File: config.mk
export PLATFORM = ihp-sg13g2
export DESIGN_NAME = load_store_unit
export DESIGN_NICKNAME = d
export VERILOG_FILES = /design/src/rtl/load_store_unit.sv
export SDC_FILE = /design/constraint.sdc
export NUM_CORES = 1
export LEC_CHECK = 0
export BUFFER_PORTS_ARGS = -buffer_cell sg13g2_buf_2
export CORE_MARGIN = 22
export CORE_UTILIZATION = 36
export DETAILED_ROUTE_END_ITERATION = 16
export GPL_TIMING_DRIVEN = 0
export PLACE_DENSITY = 0.71
export SYNTH_ARGS = -nofsm -noshare
export SYNTH_HDL_FRONTEND = slang
export SYNTH_SLANG_ARGS = --single-unit
export TNS_END_PERCENT = 20
File: constraint.sdc
create_clock -name clk -period 3.38 [get_ports clk]
set_input_delay 0.507 -clock clk [delete_from_list [all_inputs] [get_ports clk]]
set_output_delay 0.507 -clock clk [all_outputs]
set_load 0.005 [all_outputs]
File: src/rtl/load_store_unit.sv
// Multicycle load/store unit: word-addressed memory port with byte enables, load extension and error reporting.
// Optional feature macro: LSU_MISALIGN_TRAP_EN (trap misaligned accesses instead of force-aligning them).
module load_store_unit #(
  parameter int TIMEOUT = 15
) (
  input  logic        clk,
  input  logic        reset,
  input  logic        req_valid,
  output logic        req_ready,
  input  logic        req_write,
  input  logic [2:0]  req_funct3,
  input  logic [31:0] req_addr,
  input  logic [31:0] req_wdata,
  output logic        resp_valid,
  output logic [31:0] resp_rdata,
  output logic        resp_err,
  output logic        mem_en,
  output logic        mem_we,
  output logic [3:0]  mem_be,
  output logic [29:0] mem_addr,
  output logic [31:0] mem_wdata,
  input  logic [31:0] mem_rdata,
  input  logic        mem_ack
);

  typedef enum logic [1:0] {
    IDLE = 2'd0,
    BUSY = 2'd1,
    RESP = 2'd2
  } state_t;

  localparam logic [7:0] TIMEOUT_CNT = 8'(TIMEOUT);

  state_t      state_reg, state_next;
  logic [2:0]  funct3_reg, funct3_next;
  logic [1:0]  addr_lo_reg, addr_lo_next;
  logic [7:0]  count_reg, count_next;
  logic        resp_valid_reg, resp_valid_next;
  logic        resp_err_reg, resp_err_next;
  logic [31:0] resp_rdata_reg, resp_rdata_next;
  logic        mem_en_reg, mem_en_next;
  logic        mem_we_reg, mem_we_next;
  logic [3:0]  mem_be_reg, mem_be_next;
  logic [29:0] mem_addr_reg, mem_addr_next;
  logic [31:0] mem_wdata_reg, mem_wdata_next;

  logic        req_bad;
  logic [1:0]  req_lo;
  logic [3:0]  st_be;
  logic [31:0] st_wdata;
  logic [31:0] load_data;
  logic [7:0]  lane_byte [4];
  logic [7:0]  sel_byte;
  logic [15:0] sel_half;

  function automatic logic funct3_ok(input logic write, input logic [2:0] f3);
    if (write)
      return (f3 == 3'b000) || (f3 == 3'b001) || (f3 == 3'b010);
    else
      return (f3 == 3'b000) || (f3 == 3'b001) || (f3 == 3'b010) ||
             (f3 == 3'b100) || (f3 == 3'b101);
  endfunction

`ifdef LSU_MISALIGN_TRAP_EN
  function automatic logic misaligned(input logic [2:0] f3, input logic [1:0] lo);
    case (f3[1:0])
      2'b01:   return lo[0];
      2'b10:   return lo != 2'b00;
      default: return 1'b0;
    endcase
  endfunction

  assign req_bad = !funct3_ok(req_write, req_funct3) || misaligned(req_funct3, req_addr[1:0]);
  assign req_lo  = req_addr[1:0];
`else
  // Misaligned halfword/word accesses silently drop the offending low bits.
  function automatic logic [1:0] aligned_lo(input logic [2:0] f3, input logic [1:0] lo);
    case (f3[1:0])
      2'b01:   return {lo[1], 1'b0};
      2'b10:   return 2'b00;
      default: return lo;
    endcase
  endfunction

  assign req_bad = !funct3_ok(req_write, req_funct3);
  assign req_lo  = aligned_lo(req_funct3, req_addr[1:0]);
`endif

  // Store lane steering from the (possibly force-aligned) low address bits.
  always_comb begin
    st_be    = 4'b0000;
    st_wdata = 32'd0;
    if (req_write) begin
      case (req_funct3[1:0])
        2'b00: begin
          st_be    = 4'b0001 << req_lo;
          st_wdata = {4{req_wdata[7:0]}};
        end
        2'b01: begin
          st_be    = req_lo[1] ? 4'b1100 : 4'b0011;
          st_wdata = {2{req_wdata[15:0]}};
        end
        default: begin
          st_be    = 4'b1111;
          st_wdata = req_wdata;
        end
      endcase
    end else begin
      st_be = 4'b1111;
    end
  end

  genvar gi;
  generate
    for (gi = 0; gi < 4; gi++) begin : g_lane
      assign lane_byte[gi] = mem_rdata[8*gi +: 8];
    end
  endgenerate

  assign sel_byte = lane_byte[addr_lo_reg];
  assign sel_half = addr_lo_reg[1] ? mem_rdata[31:16] : mem_rdata[15:0];

  always_comb begin
    load_data = 32'd0;
    case (funct3_reg)
      3'b000:  load_data = {{24{sel_byte[7]}}, sel_byte};
      3'b001:  load_data = {{16{sel_half[15]}}, sel_half};
      3'b010:  load_data = mem_rdata;
      3'b100:  load_data = {24'd0, sel_byte};
      3'b101:  load_data = {16'd0, sel_half};
      default: load_data = 32'd0;
    endcase
  end

  always_comb begin
    state_next      = state_reg;
    funct3_next     = funct3_reg;
    addr_lo_next    = addr_lo_reg;
    count_next      = count_reg;
    resp_valid_next = 1'b0;
    resp_err_next   = 1'b0;
    resp_rdata_next = 32'd0;
    mem_en_next     = mem_en_reg;
    mem_we_next     = mem_we_reg;
    mem_be_next     = mem_be_reg;
    mem_addr_next   = mem_addr_reg;
    mem_wdata_next  = mem_wdata_reg;

    case (state_reg)
      IDLE: begin
        if (req_valid) begin
          funct3_next  = req_funct3;
          addr_lo_next = req_lo;
          if (req_bad) begin
            state_next      = RESP;
            resp_valid_next = 1'b1;
            resp_err_next   = 1'b1;
          end else begin
            state_next     = BUSY;
            count_next     = 8'd0;
            mem_en_next    = 1'b1;
            mem_we_next    = req_write;
            mem_be_next    = st_be;
            mem_addr_next  = req_addr[31:2];
            mem_wdata_next = st_wdata;
          end
        end
      end

      BUSY: begin
        if (mem_ack || (count_reg == TIMEOUT_CNT)) begin
          state_next      = RESP;
          resp_valid_next = 1'b1;
          // An ack on the final counted cycle still wins over the timeout.
          resp_err_next   = !mem_ack;
          resp_rdata_next = (mem_ack && !mem_we_reg) ? load_data : 32'd0;
          mem_en_next     = 1'b0;
          mem_we_next     = 1'b0;
          mem_be_next     = 4'b0000;
          mem_addr_next   = 30'd0;
          mem_wdata_next  = 32'd0;
        end else begin
          count_next = count_reg + 8'd1;
        end
      end

      RESP: begin
        state_next = IDLE;
      end

      default: begin
        state_next = IDLE;
      end
    endcase
  end

  always_ff @(posedge clk) begin
    if (reset) begin
      state_reg      <= IDLE;
      funct3_reg     <= 3'd0;
      addr_lo_reg    <= 2'd0;
      count_reg      <= 8'd0;
      resp_valid_reg <= 1'b0;
      resp_err_reg   <= 1'b0;
      resp_rdata_reg <= 32'd0;
      mem_en_reg     <= 1'b0;
      mem_we_reg     <= 1'b0;
      mem_be_reg     <= 4'b0000;
      mem_addr_reg   <= 30'd0;
      mem_wdata_reg  <= 32'd0;
    end else begin
      state_reg      <= state_next;
      funct3_reg     <= funct3_next;
      addr_lo_reg    <= addr_lo_next;
      count_reg      <= count_next;
      resp_valid_reg <= resp_valid_next;
      resp_err_reg   <= resp_err_next;
      resp_rdata_reg <= resp_rdata_next;
      mem_en_reg     <= mem_en_next;
      mem_we_reg     <= mem_we_next;
      mem_be_reg     <= mem_be_next;
      mem_addr_reg   <= mem_addr_next;
      mem_wdata_reg  <= mem_wdata_next;
    end
  end

  assign req_ready  = (state_reg == IDLE);
  assign resp_valid = resp_valid_reg;
  assign resp_err   = resp_err_reg;
  assign resp_rdata = resp_rdata_reg;
  assign mem_en     = mem_en_reg;
  assign mem_we     = mem_we_reg;
  assign mem_be     = mem_be_reg;
  assign mem_addr   = mem_addr_reg;
  assign mem_wdata  = mem_wdata_reg;

endmodule

==> flow_summary.ini <==
[outcome]
status = finished with violations
violations = fanout limit

[global_routing]
grt_pass1_vias = 5323
track_usage_pct = 7.916
grt_pass1_wl_mm = 39.04
grt_max_degree = 17
grt-ovfl-total = 0
grt_antenna_before_repair = 0

[yosys]
synth_xor_area_share_pct = 0.2924
yosys.cell_types.count = 32
synth_comb_area_leader = compound AO/OA/AOI/OAI gates
synth_seq_cells = 117
post_synth.cell_area_avg_um2 = 18.53
synthesis.area_mm2 = 0.009932
synth_compound_area_share_pct = 16.58
synthSimpleGateAreaFrac_pct = 14.03
synth_cells = 536
ys_seq_area_share_pct = 57.73
yosys_warnings = 1
synth_mux_area_share_pct = 4.934
synthFlopType = dfrbpq_1

[timing]
finalCritPeriodShare_pct = 47.94
max_slew_margin_pct = 89.31
fin_skew_ps = 6.671
worst_slack_ps = 1760
report.final.slew_viol_count = 0
fin_crit_ps = 1620
max_freq_ghz = 0.6171
hold_viol_final = 0
drv_fanout = 1
setup_tns_ps = 0
finalSetupViolCount = 0
rsz0062_at_grt = no
tightest_slew_ps = 268.0

[floorplanning]
taps = 0
dieArea_mm2 = 0.04414
die_h_um = 210.1
die_x_um = 210.1
start_util_pct = 36.90
rows = 43
coreArea_mm2 = 0.02692
io_pins = 207

[critical_path]
start_kind = register
critPathSlowestCell = dfrbpq_1
crit_fanout = 8
crit_type = register to register
cp_top_family = buffers and inverters
reg2reg_setup_slack_ps = 1760
cpPeakStageDelay_ps = 220
required_ps = 3620
cp_num_buf_inv = 5
crit_path_end_kind = register
worstPathArrival_ps = 1860
cp_cell_sequence = nor2_2 -> and4_1 -> buf_8 -> buf_4 -> buf_1 -> buf_4 -> buf_1 -> a22oi_1 -> nor2_1

[cts]
worstSkewPairLatency_ps = 370
cts_hold_buf = 0
cts_buffers = 49
clock-sinks = 117
cts.clk_slew.worst_paths_ps = 20
postCtsSetupBuffers = 0
cts_tree = done
cts_max_level = 5
cts_resized = 0
clock-root-buffer = buf_8
cts_buffer_depth = 3

[cells_and_area]
multi_input_area_mm2 = 0.003562
ff_latch_area_mm2 = 0.005732
num_antenna_cells = 0
fin_nets = 1045
final_common_cell = buf_2
syn_to_final_growth_pct = 45.32
nFillCells = 1487
layout-drive-gt1-share_pct = 30.00
layout_common_cells = 215 x buf_2, 117 x dfrbpq_1, 117 x tiehi

[flow_run]
drv_cap = 0

[detailed_routing]
first_pass_iters = 4
vias = 5032
drtIter0Drc = 185
drt-wirelength-per-cell_um = 27.61
routed_wl_mm = 26.23
drc = 0
ant_nets = 0
viasPerCell = 5.297

[pwr]
ir_drop_mv = 9.143
design_power_total_uw = 4236
p_per_area_mw_per_mm2 = 293.5
leakagePower_uw = 0.8829

[hold_path]
hp-class = register to register

[placement]
post-dp-hpwl_mm = 21.00
dp_slack_ps = 1411
gp_congestion = 0.5967
io_buffers = 203
[cell usage after synthesis, drive strengths merged (3+ instances only)]
| cell type | number | share of area (%) |
|---|---|---|
| dfrbpq | 117 | 58 |
| a22oi | 82 | 9.0 |
| nor2 | 79 | 5.8 |
| a21oi | 55 | 5.1 |
| buf | 50 | 6.0 |
| nand2 | 42 | 3.1 |
| mux2 | 27 | 4.9 |
| o21ai | 20 | 1.8 |
| nor2b | 13 | 1.2 |
| nand3 | 8 | 0.73 |
| inv | 7 | 0.38 |
| and2 | 6 | 0.55 |
| or3 | 5 | 0.64 |
| a21o | 4 | 0.51 |
| nor4 | 4 | 0.55 |
| nand2b | 3 | 0.27 |
| nand4 | 3 | 0.33 |
[metrics by stage]
stage	instance area [um2]	hold slack, ps	utilization [%]	instances
floorplan	10770	288.6	-	652
global placement	12620	290.6	46.87	855
detailed placement	12870	294.7	47.81	890
CTS	14430	287.8	53.62	950
global route	14430	291.1	53.62	950
finish	14430	301.9	53.62	950
[final cells by class]
class                   instances  share of cell area (%)
inverters                       7                  0.2640
clock buffers                  49                   10.42
plain buffers                  50                   4.111
clock inverters                11                  0.4148
multi-input cells             361                   24.68
repair buffers                238                   14.52
tie cells                     117                   5.883
flip-flops and latches        117                   39.71
[per-layer routing]
metal | vias to the layer above | wire length (um) | global-route usage [%]
Metal4 | 0 | 411 | 0
Metal3 | 69 | 12540 | 13.63
Metal1 | 2698 | - | -
Metal2 | 2265 | 13280 | 18.53
Metal5 | - | 0 | 0
[logic make-up (layout without fill, tap and decap cells)]
| group | Yosys count | count (layout) |
|---|---|---|
| buf+inv | 57 | 355 |
| simple gates | 170 | 170 |
| other cells | 1 | 117 |
| mux | 27 | 27 |
| compound gates | 162 | 162 |
| xor+xnor | 2 | 2 |
| flops | 117 | 117 |
[final timing paths]
path                              startpoint      endpoint  cells after the start
worst max-delay path            state_reg[1]  mem_addr[28]                      9
worst max register to register  state_reg[1]  mem_addr[28]                      9
worst min-delay path             mem_addr[9]   mem_addr[9]                      2
worst min register to register   mem_addr[9]   mem_addr[9]                      2
[tightest hold or removal path, delay by kind of cell (launching register included)]
kind | cells | cell delay, ps
AND/OR/NAND/NOR | 1 | 40
AO/OA/AOI/OAI | 1 | 60
flip-flops | 1 | 170
[power breakdown]
| part | internal (uW) | switching, uW |
|---|---|---|
| clock network | 1410 | 561 |
| registers | 1940 | 16.5 |
| logic | 142 | 168 |
No activity file was read; power rests on OpenSTA's default activity.
